--- src/rtl/debug_module_mh.sv ---
// Multi-hart RISC-V debug module: DMI register decode, per-hart halt/resume
// handshakes and an abstract access-register command engine with ack timeout.
module debug_module_mh #(
  parameter int NUM_HARTS      = 1,
  parameter int DATA_COUNT     = 2,
  parameter int TIMEOUT_CYCLES = 255,
  localparam int HART_W        = (NUM_HARTS > 1) ? $clog2(NUM_HARTS) : 1
) (
  input  logic                 iClk,
  input  logic                 iRst,
  input  logic                 iDmiValid,
  input  logic                 iDmiWrite,
  input  logic [6:0]           iDmiAddr,
  input  logic [31:0]          iDmiWdata,
  output logic [31:0]          oDmiRdata,
  output logic [NUM_HARTS-1:0] oHaltReq,
  output logic [NUM_HARTS-1:0] oResumeReq,
  input  logic [NUM_HARTS-1:0] iResumeAck,
  input  logic [NUM_HARTS-1:0] iHalted,
  output logic                 oNdmReset,
  output logic                 oRegReq,
  output logic [HART_W-1:0]    oRegHart,
  output logic                 oRegWrite,
  output logic [15:0]          oRegNo,
  output logic [31:0]          oRegWdata,
  input  logic                 iRegAck,
  input  logic                 iRegErr,
  input  logic [31:0]          iRegRdata
);

  localparam logic [6:0] ADDR_DATA0      = 7'h04;
  localparam logic [6:0] ADDR_DMCONTROL  = 7'h10;
  localparam logic [6:0] ADDR_DMSTATUS   = 7'h11;
  localparam logic [6:0] ADDR_ABSTRACTCS = 7'h16;
  localparam logic [6:0] ADDR_COMMAND    = 7'h17;

  localparam int              CNT_W    = $clog2(TIMEOUT_CYCLES + 1);
  localparam logic [CNT_W-1:0] CNT_LAST = CNT_W'(TIMEOUT_CYCLES - 1);

  typedef enum logic {IDLE, REQ} state_t;

  state_t                 state_q, state_d;
  logic                   dmactive_q, dmactive_d;
  logic                   ndmreset_q, ndmreset_d;
  logic [9:0]             hartsel_q, hartsel_d;
  logic [NUM_HARTS-1:0]   haltreq_q, haltreq_d;
  logic [NUM_HARTS-1:0]   resumereq_q, resumereq_d;
  logic [NUM_HARTS-1:0]   resumeack_q, resumeack_d;
  logic [2:0]             cmderr_q, cmderr_d;
  logic [CNT_W-1:0]       cnt_q, cnt_d;
  logic [31:0]            data_q [DATA_COUNT];
  logic [31:0]            data_d [DATA_COUNT];
  logic [HART_W-1:0]      reg_hart_q, reg_hart_d;
  logic                   reg_write_q, reg_write_d;
  logic [15:0]            reg_no_q, reg_no_d;
  logic [31:0]            reg_wdata_q, reg_wdata_d;

  logic        busy;
  logic        wr;
  logic        hart_exists;
  logic        sel_halted;
  logic        sel_haltreq;
  logic        sel_resumeack;
  logic        data_hit;
  logic [31:0] data_rd;
  logic        unused_bits;

  assign unused_bits = ^{iDmiWdata[23], iDmiWdata[19]};

  assign busy        = (state_q == REQ);
  assign wr          = iDmiValid & iDmiWrite;
  assign hart_exists = ({1'b0, hartsel_q} < 11'(NUM_HARTS));

  // Per-hart status of the currently selected hart, and data* address decode
  always_comb begin
    sel_halted    = 1'b0;
    sel_haltreq   = 1'b0;
    sel_resumeack = 1'b0;
    for (int h = 0; h < NUM_HARTS; h++) begin
      if (hartsel_q == 10'(h)) begin
        sel_halted    = iHalted[h];
        sel_haltreq   = haltreq_q[h];
        sel_resumeack = resumeack_q[h];
      end
    end
    data_hit = 1'b0;
    data_rd  = '0;
    for (int i = 0; i < DATA_COUNT; i++) begin
      if (iDmiAddr == ADDR_DATA0 + 7'(i)) begin
        data_hit = 1'b1;
        data_rd  = data_q[i];
      end
    end
  end

  always_comb begin
    oDmiRdata = '0;
    if (!iDmiWrite) begin
      case (iDmiAddr)
        ADDR_DMCONTROL: begin
          oDmiRdata[31]    = sel_haltreq;
          oDmiRdata[25:16] = hartsel_q;
          oDmiRdata[1]     = ndmreset_q;
          oDmiRdata[0]     = dmactive_q;
        end
        ADDR_DMSTATUS: begin
          oDmiRdata[3:0] = 4'd3;
          oDmiRdata[7]   = 1'b1;
          if (hart_exists) begin
            oDmiRdata[9:8]   = {2{sel_halted}};
            oDmiRdata[11:10] = {2{~sel_halted}};
            oDmiRdata[17:16] = {2{sel_resumeack}};
          end else begin
            oDmiRdata[15:14] = 2'b11;
          end
        end
        ADDR_ABSTRACTCS: begin
          oDmiRdata[12]   = busy;
          oDmiRdata[10:8] = cmderr_q;
          oDmiRdata[3:0]  = 4'(DATA_COUNT);
        end
        default: begin
          if (data_hit && !busy) oDmiRdata = data_rd;
        end
      endcase
    end
  end

  always_comb begin
    state_d     = state_q;
    dmactive_d  = dmactive_q;
    ndmreset_d  = ndmreset_q;
    hartsel_d   = hartsel_q;
    haltreq_d   = haltreq_q;
    resumereq_d = resumereq_q;
    resumeack_d = resumeack_q;
    cmderr_d    = cmderr_q;
    cnt_d       = cnt_q;
    data_d      = data_q;
    reg_hart_d  = reg_hart_q;
    reg_write_d = reg_write_q;
    reg_no_d    = reg_no_q;
    reg_wdata_d = reg_wdata_q;

    if (dmactive_q) begin
      for (int h = 0; h < NUM_HARTS; h++) begin
        if (iResumeAck[h]) begin
          resumereq_d[h] = 1'b0;
          resumeack_d[h] = 1'b1;
        end
      end

      if (state_q == REQ) begin
        if (iRegAck) begin
          if (iRegErr)           cmderr_d  = 3'd3;
          else if (!reg_write_q) data_d[0] = iRegRdata;
          state_d = IDLE;
          cnt_d   = '0;
        end else if (cnt_q == CNT_LAST) begin
          cmderr_d = 3'd3;
          state_d  = IDLE;
          cnt_d    = '0;
        end else begin
          cnt_d = cnt_q + 1'b1;
        end
      end
    end

    // DMI writes; a new resume request overrides an ack in the same cycle
    if (wr) begin
      if (iDmiAddr == ADDR_DMCONTROL) begin
        dmactive_d = iDmiWdata[0];
        if (dmactive_q) begin
          ndmreset_d = iDmiWdata[1];
          hartsel_d  = iDmiWdata[25:16];
          for (int h = 0; h < NUM_HARTS; h++) begin
            if (iDmiWdata[25:16] == 10'(h)) begin
              haltreq_d[h] = iDmiWdata[31];
              if (iDmiWdata[30] && !iDmiWdata[31]) begin
                resumereq_d[h] = 1'b1;
                resumeack_d[h] = 1'b0;
              end
            end
          end
        end
      end else if (dmactive_q) begin
        if (busy && (iDmiAddr == ADDR_COMMAND || iDmiAddr == ADDR_ABSTRACTCS || data_hit)) begin
          if (cmderr_d == 3'd0) cmderr_d = 3'd1;
        end else if (iDmiAddr == ADDR_ABSTRACTCS) begin
          cmderr_d = cmderr_q & ~iDmiWdata[10:8];
        end else if (iDmiAddr == ADDR_COMMAND) begin
          if (cmderr_q == 3'd0) begin
            if (iDmiWdata[31:24] != 8'd0 || iDmiWdata[22:20] != 3'd2 || iDmiWdata[18]) begin
              cmderr_d = 3'd2;
            end else if (!hart_exists || !sel_halted) begin
              cmderr_d = 3'd4;
            end else if (iDmiWdata[17]) begin
              state_d     = REQ;
              cnt_d       = '0;
              reg_hart_d  = hartsel_q[HART_W-1:0];
              reg_write_d = iDmiWdata[16];
              reg_no_d    = iDmiWdata[15:0];
              reg_wdata_d = data_q[0];
            end
          end
        end else begin
          for (int i = 0; i < DATA_COUNT; i++) begin
            if (iDmiAddr == ADDR_DATA0 + 7'(i)) data_d[i] = iDmiWdata;
          end
        end
      end
    end
  end

  // Clearing dmactive resets the whole module on the same edge
  always_ff @(posedge iClk) begin
    if (iRst || !dmactive_d) begin
      state_q     <= IDLE;
      dmactive_q  <= 1'b0;
      ndmreset_q  <= 1'b0;
      hartsel_q   <= '0;
      haltreq_q   <= '0;
      resumereq_q <= '0;
      resumeack_q <= '0;
      cmderr_q    <= '0;
      cnt_q       <= '0;
      reg_hart_q  <= '0;
      reg_write_q <= 1'b0;
      reg_no_q    <= '0;
      reg_wdata_q <= '0;
      for (int i = 0; i < DATA_COUNT; i++) data_q[i] <= '0;
    end else begin
      state_q     <= state_d;
      dmactive_q  <= dmactive_d;
      ndmreset_q  <= ndmreset_d;
      hartsel_q   <= hartsel_d;
      haltreq_q   <= haltreq_d;
      resumereq_q <= resumereq_d;
      resumeack_q <= resumeack_d;
      cmderr_q    <= cmderr_d;
      cnt_q       <= cnt_d;
      reg_hart_q  <= reg_hart_d;
      reg_write_q <= reg_write_d;
      reg_no_q    <= reg_no_d;
      reg_wdata_q <= reg_wdata_d;
      for (int i = 0; i < DATA_COUNT; i++) data_q[i] <= data_d[i];
    end
  end

  assign oHaltReq   = haltreq_q;
  assign oResumeReq = resumereq_q;
  assign oNdmReset  = ndmreset_q;
  assign oRegReq    = busy;
  assign oRegHart   = reg_hart_q;
  assign oRegWrite  = reg_write_q;
  assign oRegNo     = reg_no_q;
  assign oRegWdata  = reg_wdata_q;

endmodule

--- config.mk ---
export PLATFORM = asap7
export DESIGN_NAME = debug_module_mh
export DESIGN_NICKNAME = d
export VERILOG_FILES = /design/src/rtl/debug_module_mh.sv
export SDC_FILE = /design/constraint.sdc
export NUM_CORES = 1
export LEC_CHECK = 0
export BUFFER_PORTS_ARGS = -buffer_cell BUFx4_ASAP7_75t_R
export CAP_MARGIN = 10
export CORE_MARGIN = 1
export CORE_UTILIZATION = 51
export CORNER = TC
export CTS_CLUSTER_SIZE = 28
export DETAILED_ROUTE_END_ITERATION = 6
export PLACE_DENSITY = 0.85
export SETUP_SLACK_MARGIN = 10.0
export SKIP_CTS_REPAIR_TIMING = 1
export SLEW_MARGIN = 15
export SYNTH_ARGS = -nofsm -noshare
export SYNTH_HDL_FRONTEND = slang
export SYNTH_SLANG_ARGS = --single-unit
--- constraint.sdc ---
# times in ps, capacitances in fF
create_clock -name iClk -period 340 [get_ports iClk]
set_input_delay 68 -clock iClk [delete_from_list [all_inputs] [get_ports iClk]]
set_output_delay 68 -clock iClk [all_outputs]
set_load 0.5 [all_outputs]
==> metrics.csv, run 1 <==
stage,metric,value,unit
status,outcome,"complete, but fails checks",
status,violations,negative setup slack,
route,drc,0,
sta,fin_crit,380.6,ps
setup_path,r2r-end,oRegNo[15],
pwr,vdd_ir_drop_max,3481,uV
pwr,p_int,0.0008013,W
sta,clock_skew,5.719,ps
hold_path,whs_path_depth,3,
sta,fmax,2627,MHz
cts,h-tree-depth,4,
sta,rsz0062_at_grt,yes,
grt,grt_pass1_vias,8095,
yosys,synthSimpleGateAreaFrac,0.2294,
place,hpwl,2053,um
yosys,syn_nets,896,
setup_path,startpoint_type,register,
yosys,synth_fa_ha_area_frac,0,
pwr,p_seq_frac,0.467,
route,routed_via_density,7.935,
sta,min_period_over_period,1.120,
setup_path,end_kind,output pin,
yosys,synthDistinctLibCells,36,
cts,clk_latency,86,ps
route,num_vias,8895,
pwr,power.total,0.001054,W
setup_path,worst-path-max-fanout,5,
yosys,syn-instance-count,817,
yosys,yosysTopAreaCell,DFFHQNx1,
yosys,synth_area,104.6,um2
yosys,syn_area_per_cell,0.1280,um2
yosys,ys_top_cells_by_area,"DFFHQNx1, OA211x2, OR4x1, NAND2x1, INVx1",
pwr,power.share.clock,0.478,
floorplanning,ios,165,
run,maxCapViolCount,0,
sta,hold_viol_final,0,
floorplanning,coreArea,200.2,um2
place,gp_congestion,0.5954,
final_layout,utilization,0.6697,
final_layout,areaGrowthSynthToFinish,28.21,%
floorplanning,initial_core_util,0.5224,
sta,relSlewSlack,0.6541,
cts,clock-sinks,141,
hold_path,hold_start,iResumeAck,
cts,numCtsBuffers,17,
cts,clk_pin_slew,16,ps
route,wirelength,2825,um
setup_path,crit_required,272,ps
pwr,power_density,7860,nW/um2
setup_path,reg2regPathDepth,6,
floorplanning,die_h,16.32,um
route,post_drt_wl_per_cell,2.520,um
pwr,p_switching,0.0002522,W
cts,cts_root_buf,BUFx4,
place,numPortBuffers,164,
sta,tightest_slew,110.7,ps
final_layout,final_nets,1083,
setup_path,r2r_start,hartsel_q[3],
setup_path,worstSetupPathType,reg -> out,
setup_path,regToRegSetupSlack,20,ps
route,drt_iter0_drc,287,
yosys,synth_comb_area_leader,compound AO/OA/AOI/OAI gates,
route,dr.pass1.iters,5,
yosys,synth_top_cell_area_share,0.3933,
pwr,p_leak,150.6,nW
hold_path,holdPathEnd,oResumeReq,
final_layout,num_antenna_cells,0,
grt,grt_max_degree,45,
hold_path,worst_hold_path_type,in -> reg,
route,ant_nets,0,
floorplanning,row_count,52,
yosys,synth_compound_area_frac,0.2694,
cts,cts_buffer_depth,2,
floorplanning,chipWidth,16.32,um
grt,grt_pass1_wl,4212,um
setup_path,worst_ep_arrival_time,313,ps
sta,setup_viol,32,
final_layout,layout-drive-gt1-share,0.4749,
yosys,ys_ff_latch,141,
pwr,swShare,0.2393,
sta,slew_viol_final,0,
sta,setup_ws,-40.63,ps
floorplanning,die_area,266.3,um2
grt,overflow,0,
yosys,ys_seq_area_frac,0.3933,
yosys,ys_warn_count,1,
yosys,synth_xor_area_frac,0.007670,
grt,grt_usage,0.1254,
cts,cts_tree,done,
pwr,combPwrFrac,0.055,
cells by family after synthesis:
logic type                Yosys count
AOI/OAI and AO/OA                 237
xor gates and xnor gates            5
buffers and inverters             179
DFF                               141
and+or+nand+nor                   255
synthesized netlist by cell type:
| library cell | number |
|---|---|
| DFFHQNx1 | 141 |
| OA211x2 | 140 |
| INVx1 | 104 |
| NAND2x1 | 71 |
| OR4x1 | 62 |
| BUFx2 | 61 |
| NOR2x1 | 44 |
| AO21x1 | 28 |
| AO221x1 | 20 |
| OR2x2 | 18 |
| AND4x1 | 15 |
| OAI22x1 | 15 |
| OR3x1 | 13 |
| AND2x2 | 10 |
| BUFx3 | 10 |
| OA21x2 | 10 |
| AND3x1 | 8 |
| OA22x2 | 6 |
| OR5x1 | 5 |
| AOI21x1 | 4 |
| AND4x2 | 3 |
| AO32x1 | 3 |
| NOR3x1 | 3 |
| OAI21x1 | 3 |
| XOR2x2 | 3 |
| AO33x2 | 2 |
| AOI22x1 | 2 |
| BUFx6f | 2 |
| OA33x2 | 2 |
| OR3x2 | 2 |
| XNOR2x2 | 2 |
| AO22x1 | 1 |
| BUFx12f | 1 |
| INVx2 | 1 |
| NAND3x1 | 1 |
| OA31x2 | 1 |
sequential cells by signal, summed over array words and instances, names as in the netlist:
register and flops:
data_q 64, oRegWdata 32, oRegNo 16, hartsel_q 10, cnt_q 8, cmderr_q 3, dmactive_q 1, oHaltReq 1
oNdmReset 1, oRegHart 1, oRegReq 1, oRegWrite 1, oResumeReq 1, resumeack_q 1
final cells by class:
cell class | instances | area, um2
Fill cell | 970 | 66.11
Multi-Input combinational cell | 498 | 53.54
Tap cell | 104 | 3.033
Clock inverter | 11 | 1.575
Timing Repair Buffer | 241 | 25.91
Sequential cell | 141 | 41.12
Inverter | 105 | 4.636
Clock buffer | 21 | 4.243
metal layers:
metal / wire length, um / global-route usage / share of wire / vias up
M1: - / - / - / 3319
M2: 915 / 0.2724 / 0.32 / 4715
M3: 1409 / 0.2568 / 0.50 / 727
M4: 381 / 0.03942 / 0.13 / 128
M5: 110 / 0.04200 / 0.039 / 4
M6: 0 / 0 / 0 / 2
M7: 6 / 0 / 0.0021 / -
cells in the final DEF (no fill, tap or decap), types with 3 or more instances in the layout:
| cell | instances |
|---|---|
| AOI21x1 | 4 |
| OAI21x1 | 3 |
| DFFHQNx1 | 141 |
| BUFx10 | 18 |
| OR4x1 | 62 |
| AND2x2 | 10 |
| NOR3x1 | 3 |
| NAND2x1 | 70 |
| OR2x2 | 17 |
| OA21x2 | 10 |
| AND3x1 | 8 |
| OA22x2 | 6 |
| AND4x1 | 12 |
| AO21x1 | 27 |
| BUFx6f | 36 |
| BUFx4 | 130 |
| INVx6 | 5 |
| OAI22x1 | 15 |
| NOR2x1 | 43 |
| OA211x2 | 140 |
| AO221x1 | 20 |
| OR3x1 | 13 |
| XOR2x2 | 3 |
| BUFx4f | 21 |
| INVx1 | 103 |
| AND4x2 | 6 |
| INVx3 | 3 |
| AO32x1 | 3 |
| OR5x1 | 5 |
| BUFx3 | 55 |
worst max-delay path, stage by stage, from the launching register on:
cell and delay [ps]:
DFFHQNx1 60, AND4x2 49, NAND3x2 17, OR4x1 48, OAI21x1 13, AO21x1 21
BUFx4f 18
stage by stage:
stage / setup slack, ps / TNS (ps) / hold slack [ps] / cell area, um2 / instances
2_1_floorplan: 5.032 / 0 / 58.36 / 104.6 / 817
3_3_place_gp: -35.88 / -3576 / 59.86 / 125.2 / 1075
3_5_place_dp: -37.12 / -3657 / 60.74 / 125.2 / 1075
4_1_cts: -63.51 / -1515 / 15.99 / 131.0 / 1107
5_1_grt: -52.46 / -1270 / 13.96 / 134.0 / 1121
6_report: -40.63 / -1032 / 17.64 / 134.0 / 1121
worst max-delay path by stage:
stage,start,to,cells after the start
4_1_cts,hartsel_q[1],oDmiRdata[16],6
6_report,hartsel_q[3],oDmiRdata[16],6
3_3_place_gp,iDmiAddr[5],oDmiRdata[16],7
2_1_floorplan,iDmiAddr[6],hartsel_q[6],8
3_5_place_dp,iDmiAddr[5],oDmiRdata[16],7
5_1_grt,hartsel_q[8],oDmiRdata[16],6
power by group through the flow:
stage               registers (W)  clock network, W   logic, W
floorplan                0.000509                 0  0.0000176
global placement         0.000509                 0  0.0000557
finish                   0.000492          0.000503  0.0000583
CTS                      0.000493          0.000500  0.0000562
global route             0.000491          0.000516  0.0000604
detailed placement       0.000509                 0  0.0000559
(Power assumes the default switching activity.)
==> inputs of run 2 (changes only) <==
--- a/config.mk
+++ b/config.mk
@@ -8,11 +8,12 @@
 export BUFFER_PORTS_ARGS = -buffer_cell BUFx4_ASAP7_75t_R
 export CAP_MARGIN = 10
 export CORE_MARGIN = 1
-export CORE_UTILIZATION = 51
+export CORE_UTILIZATION = 52
 export CORNER = TC
+export CTS_BUF_LIST = BUFx8_ASAP7_75t_R
 export CTS_CLUSTER_SIZE = 28
 export DETAILED_ROUTE_END_ITERATION = 6
-export PLACE_DENSITY = 0.85
+export PLACE_DENSITY = 0.86
 export SETUP_SLACK_MARGIN = 10.0
 export SKIP_CTS_REPAIR_TIMING = 1
 export SLEW_MARGIN = 15
==> run 2 against run 1 <==
  * The flow still finishes with violations (negative setup slack)
  * First-iteration DRC count down 0.70%
  * Combinational power is essentially flat
  * Critical path depth is the same
  * Maximum frequency rose by 5.2%
  * Global-route usage shrank 0.18 points
  * Largest power group is now sequential cells
  * Highest routed layer is now M5
==> metrics.csv, run 2 (synthesis gave the netlist of run 1 again) <==
stage,metric,value,unit,change
sta,holdWs,40.12,ps,+22.48 ps
final_layout,final_nets,1087,,+0.37%
route,wirelength,2744,um,-2.9%
final_layout,areaGrowthSynthToFinish,27.03,%,
route,routed_via_density,7.904,,-0.39%
place,gp_congestion,0.6117,,+2.7%
setup_path,regToRegSetupSlack,14,ps,-6 ps
setup_path,worst_ep_arrival_time,294,ps,-19 ps
floorplanning,initial_core_util,0.5263,,+0.003987
route,ant_nets,0,,unchanged
sta,fmax,2764,MHz,+5.2%
place,dp.cells,1078,,+0.28%
cts,h-tree-depth,4,,unchanged
grt,overflow,0,,unchanged
floorplanning,row_count,52,,unchanged
sta,tightest_slew,98.43,ps,-12.25 ps
pwr,vdd_ir_drop_max,2848,uV,-18%
final_layout,fin_cells,1125,,+0.36%
cts,cts_tree,done,,
cts,clk_latency,63,ps,-23 ps
hold_path,worst_hold_path_type,in -> reg,,
final_layout,final_common_cell,DFFHQNx1,,
setup_path,end_kind,output pin,,
setup_path,startpoint_type,register,,
final_layout,fillCellCount,1001,,+3.2%
status,outcome,"complete, but fails checks",,
floorplanning,ios,165,,unchanged
sta,relSlewSlack,0.6924,,+0.03829
sta,hold_viol_final,0,,unchanged
cts,cts_root_buf,BUFx8,,
sta,fin_crit,361.8,ps,-18.81 ps
run,maxCapViolCount,0,,unchanged
cts,cts_buffer_depth,2,,unchanged
setup_path,worst-path-max-fanout,13,,+8
final_layout,top_register,data_q,,
floorplanning,die_h,16.18,um,-0.85%
setup_path,worstSetupPathType,reg -> out,,
cts,clk_pin_slew,17,ps,about the same
final_layout,final_cell_mix,"DFFHQNx1, OA211x2, BUFx4",,
sta,setup_ws,-21.82,ps,+18.81 ps
floorplanning,chipWidth,16.18,um,-0.85%
sta,rsz0062_at_grt,yes,,
place,numPortBuffers,164,,unchanged
grt,grt_pass1_vias,8031,,-0.79%
status,violations,negative setup slack,,
sta,clock_skew,3.787,ps,-1.932 ps
route,dr.pass1.iters,4,,-1
route,drt_iter0_drc,285,,-0.70%
route,post_drt_wl_per_cell,2.439,um,-3.2%
setup_path,crit_required,272,ps,about the same
floorplanning,coreArea,198.6,um2,-0.76%
grt,grt_usage,0.1236,,-0.001818
grt,grt_pass1_wl,4121,um,-2.2%
final_layout,largest_reg_flops,64,,unchanged
sta,min_period_over_period,1.064,,-0.05531
final_layout,num_antenna_cells,0,,unchanged
grt,grt_max_degree,41,,-8.9%
cts,clock-sinks,141,,unchanged
floorplanning,die_area,261.8,um2,-1.7%
pwr,p_leak,148.9,nW,-1.1%
route,num_vias,8892,,-0.034%
route,drc,0,,unchanged
place,hpwl,2037,um,-0.77%
sta,slew_viol_final,0,,unchanged
pwr,power_density,7156,nW/um2,-9.0%
final_layout,layout-drive-gt1-share,0.4721,,-0.002840
pwr,power.total,0.0009504,W,-9.8%
cts,numCtsBuffers,17,,unchanged
sta,setup_viol,29,,-9.4%
run 2: changes by cell type in the layout (fill, tap and decap cells not counted), moves of 3 or more:
| cell | before | now |
|---|---|---|
| INVx4 | 0 | 4 |
| BUFx8 | 0 | 18 |
| INVx6 | 5 | 1 |
| BUFx10 | 18 | 0 |
| BUFx4f | 21 | 17 |
| BUFx6f | 36 | 40 |
| INVx2 | 1 | 4 |
run 2: cell type report:
class	instances	area, um2	share of cell area
inverters	105	4.636	0.03491
clock buffers	18	3.149	0.02371
clock inverters	14	1.166	0.008783
flip-flops and latches	141	41.12	0.3096
repair buffers	246	26.45	0.1991
multi-input cells	497	53.26	0.4010
well taps	104	3.033	0.02283
run 2: path summary, 6_finish.rpt:
| check | from | end | cells after the start |
|---|---|---|---|
| worst min register to register | oRegHart | oRegHart | 2 |
| worst max register to register | hartsel_q[7] | oRegNo[12] | 6 |
| worst max-delay path | oRegReq | oDmiRdata[6] | 6 |
| worst min-delay path | iResumeAck | oResumeReq | 3 |
run 2: power by group:
part	switching, W	total [W]	internal [W]
Sequential	0.0000000179	0.000492	0.000492
Clock	0.000203	0.000400	0.000197
Combinational	0.0000268	0.0000586	0.0000316
Total	0.000230	0.000950	0.000721
run 2: metrics by stage:
stage                     area, um2  worst slack, ps  TNS [ps]    util
after CTS                     130.0           -40.52    -966.3  0.6547
after detailed placement      125.7           -31.72     -2785  0.6329
final                         132.8           -21.82    -413.4  0.6686
after floorplan               104.6            5.032         0       -
after global routing          132.8           -30.45    -658.6  0.6686
after global placement        125.7           -31.41     -2726  0.6329
run 2: per-layer routing:
layer  global-route usage  wire, um  vias to the layer above
M5                0.03987       117                        0
M3                 0.2528      1346                      755
M1                      -         -                     3326
M7                      0         0                        -
M2                 0.2664       908                     4686
M4                0.04363       371                      125
M6                      0         0                        0
run 2: critical path: stages (launching register included):
cell	delay, ps
DFFHQNx1	64
INVx2	19
OR4x1	44
NOR2x1	23
BUFx6f	26
OA211x2	33
BUFx6f	17
==> inputs of run 3 (changes only) <==
==> constraint.sdc (replaced) <==
# times in ps, capacitances in fF
create_clock -name iClk -period 340 [get_ports iClk]
set_input_delay 17 -clock iClk [delete_from_list [all_inputs] [get_ports iClk]]
set_output_delay 17 -clock iClk [all_outputs]
set_load 0.5 [all_outputs]
==> run 3 against run 2 <==
  * The run now ends clean
  * Maximum frequency rose by 10%
  * Clock skew up 1.3 ps
  * Flip-flop and latch count unchanged
  * Register-to-register slack gained 3 ps
  * Hold slack worse by 32 ps
  * Sequential power about the same
  * Global-route usage decreased by 0.19 points
  * Utilization shrank 1.3 points
  * Critical path type unchanged
  * Critical endpoint is now oDmiRdata[12]
==> metrics.csv, run 3 (synthesis gave the netlist of run 1 again) <==
stage,metric,value,unit,change
final_layout,layout-drive-gt1-share,0.4630,,-0.009105
setup_path,startpoint,oRegReq,,
setup_path,crit_required,323,ps,+51 ps
pwr,p_int,0.0007161,W,-0.63%
cts,clock-sinks,141,,unchanged
pwr,power_density,7348,nW/um2,+2.7%
floorplanning,coreArea,198.6,um2,unchanged
pwr,power.share.clock,0.425,,+0.004
sta,rsz0062_at_grt,yes,,
hold_path,whs_path_depth,4,,+1
route,drt_iter0_drc,389,,+36%
sta,tightest_slew,186.2,ps,+87.80 ps
cts,h-tree-depth,4,,unchanged
setup_path,r2r_start,hartsel_q[4],,
grt,grt_pass1_wl,4061,um,-1.5%
sta,relSlewSlack,0.4180,,-0.2744
cts,cts_buffer_depth,2,,unchanged
floorplanning,initial_core_util,0.5263,,unchanged
grt,grt_usage,0.1217,,-0.001941
floorplanning,die_h,16.18,um,unchanged
floorplanning,ios,165,,unchanged
hold_path,holdPathEnd,oResumeReq,,
sta,fin_crit,328.0,ps,-33.83 ps
route,num_vias,8853,,-0.44%
sta,fmax,3049,MHz,+10%
sta,setup_viol,0,,-100%
sta,min_period_over_period,0.9647,,-0.09951
sta,clock_skew,5.077,ps,+1.290 ps
sta,slew_viol_final,0,,unchanged
route,drc,0,,unchanged
final_layout,final_nets,1079,,-0.74%
setup_path,startpoint_type,register,,
cts,clk_latency,64,ps,+2 ps
status,outcome,"complete, no violations",,
grt,grt_max_degree,65,,+59%
final_layout,final_cell_mix,"BUFx4, DFFHQNx1, OA211x2",,
pwr,swShare,0.2514,,+0.009821
pwr,combPwrFrac,0.062,,about the same
grt,overflow,0,,unchanged
route,routed_via_density,7.926,,+0.27%
setup_path,worst-path-max-fanout,10,,-3
pwr,p_switching,0.0002406,W,+4.8%
setup_path,r2r-end,cnt_q[6],,
final_layout,largest_reg_flops,64,,unchanged
route,wirelength,2752,um,+0.29%
sta,holdWs,7.831,ps,-32.29 ps
floorplanning,row_count,52,,unchanged
route,ant_nets,0,,unchanged
cts,cts_tree,done,,
sta,hold_viol_final,0,,unchanged
final_layout,top_register,data_q,,
cts,numCtsBuffers,17,,unchanged
setup_path,reg2regPathDepth,6,,unchanged
grt,grt_pass1_vias,7803,,-2.8%
cts,cts_root_buf,BUFx8,,
setup_path,worst_path_max_delay_cell,DFFHQNx1,,
place,hpwl,1949,um,-4.3%
final_layout,num_antenna_cells,0,,unchanged
pwr,vdd_ir_drop_max,3901,uV,+37%
final_layout,areaGrowthSynthToFinish,24.54,%,
setup_path,worstPathCellList,"INVx1, BUFx3, OR4x1, NOR2x1, BUFx6f, AO33x2, BUFx4",,
place,numPortBuffers,164,,unchanged
hold_path,worst_hold_path_type,in -> reg,,
route,post_drt_wl_per_cell,2.464,um,+1.0%
run,maxCapViolCount,0,,unchanged
pwr,p_seq_frac,0.513,,-0.004
cts,clk_pin_slew,17,ps,about the same
setup_path,regToRegSetupSlack,18,ps,+3 ps
setup_path,max_stage_delay,61,ps,-3 ps
hold_path,hold_start,iRst,,
place,gp_congestion,0.5913,,-3.3%
setup_path,worstSetupPathType,reg -> out,,
floorplanning,die_area,261.8,um2,unchanged
pwr,p_leak,138.6,nW,-6.9%
sta,tns,0,ps,+413.4 ps
setup_path,end_kind,output pin,,
final_layout,final_common_cell,BUFx4,,
floorplanning,chipWidth,16.18,um,unchanged
setup_path,worst_ep_arrival_time,311,ps,+17 ps
route,dr.pass1.iters,6,,+2
==> run 3: cell types whose count changed in the layout (fill, tap and decap cells not counted), sizes merged <==
| cell | previous run | this run |
|---|---|---|
| BUF | 264 | 255 |
| INV | 119 | 118 |
| CKINVDC | 0 | 2 |
==> run 3: how the worst max path moves through the flow <==
| stage | slack, ps | cells after the start | to |
|---|---|---|---|
| floorplan | 41 | 6 | cnt_q[6] |
| global placement | 12 | 7 | cnt_q[6] |
| detailed placement | 10 | 7 | cnt_q[6] |
| CTS | 4 | 7 | oDmiRdata[12] |
| global route | 0.7 | 7 | oDmiRdata[12] |
| finish | 12 | 7 | oDmiRdata[12] |
==> run 3: power by group through the flow <==
stage	clock (W)	sequential, W	combinational (W)
detailed placement	0	0.000509	0.0000519
CTS	0.000406	0.000491	0.0000522
floorplan	0	0.000509	0.0000176
global placement	0	0.000509	0.0000518
finish	0.000407	0.000491	0.0000594
global route	0.000422	0.000490	0.0000612
==> run 3: final cells by class <==
| cell class | count | area, um2 |
|---|---|---|
| Tap cell | 104 | 3.033 |
| Multi-Input combinational cell | 497 | 53.04 |
| Clock inverter | 15 | 1.823 |
| Timing Repair Buffer | 238 | 23.61 |
| Sequential cell | 141 | 41.12 |
| Fill cell | 970 | 68.42 |
| Inverter | 105 | 4.622 |
| Clock buffer | 17 | 2.974 |
==> run 3: through the flow <==
| stage | area (um2) | utilization | power [W] | worst slack [ps] | std cells |
|---|---|---|---|---|---|
| global route | 130.2 | 0.6555 | 0.0009729 | 0.6774 | 1117 |
| floorplan | 104.6 | - | 0.0005263 | 41.22 | 817 |
| detailed placement | 122.3 | 0.6155 | 0.0005606 | 10.43 | 1047 |
| global placement | 122.3 | 0.6155 | 0.0005605 | 12.20 | 1047 |
| finish | 130.2 | 0.6555 | 0.0009568 | 12.01 | 1117 |
| CTS | 127.1 | 0.6396 | 0.0009494 | 4.203 | 1079 |
==> run 3: worst max-delay path, delay by kind of cell, from the launching register on <==
family	cells	cell delay, ps
and+or+nand+nor	2	64
AOI/OAI and AO/OA	1	33
buffers and inverters	4	89
DFF	1	61
==> run 3: layer usage <==
layer,up-vias,GRT usage,routed length [um]
M7,-,0,0
M6,0,0,0
M5,0,0.03320,102
M4,116,0.04333,410
M3,808,0.2445,1347
M2,4618,0.2725,891
M1,3311,-,-
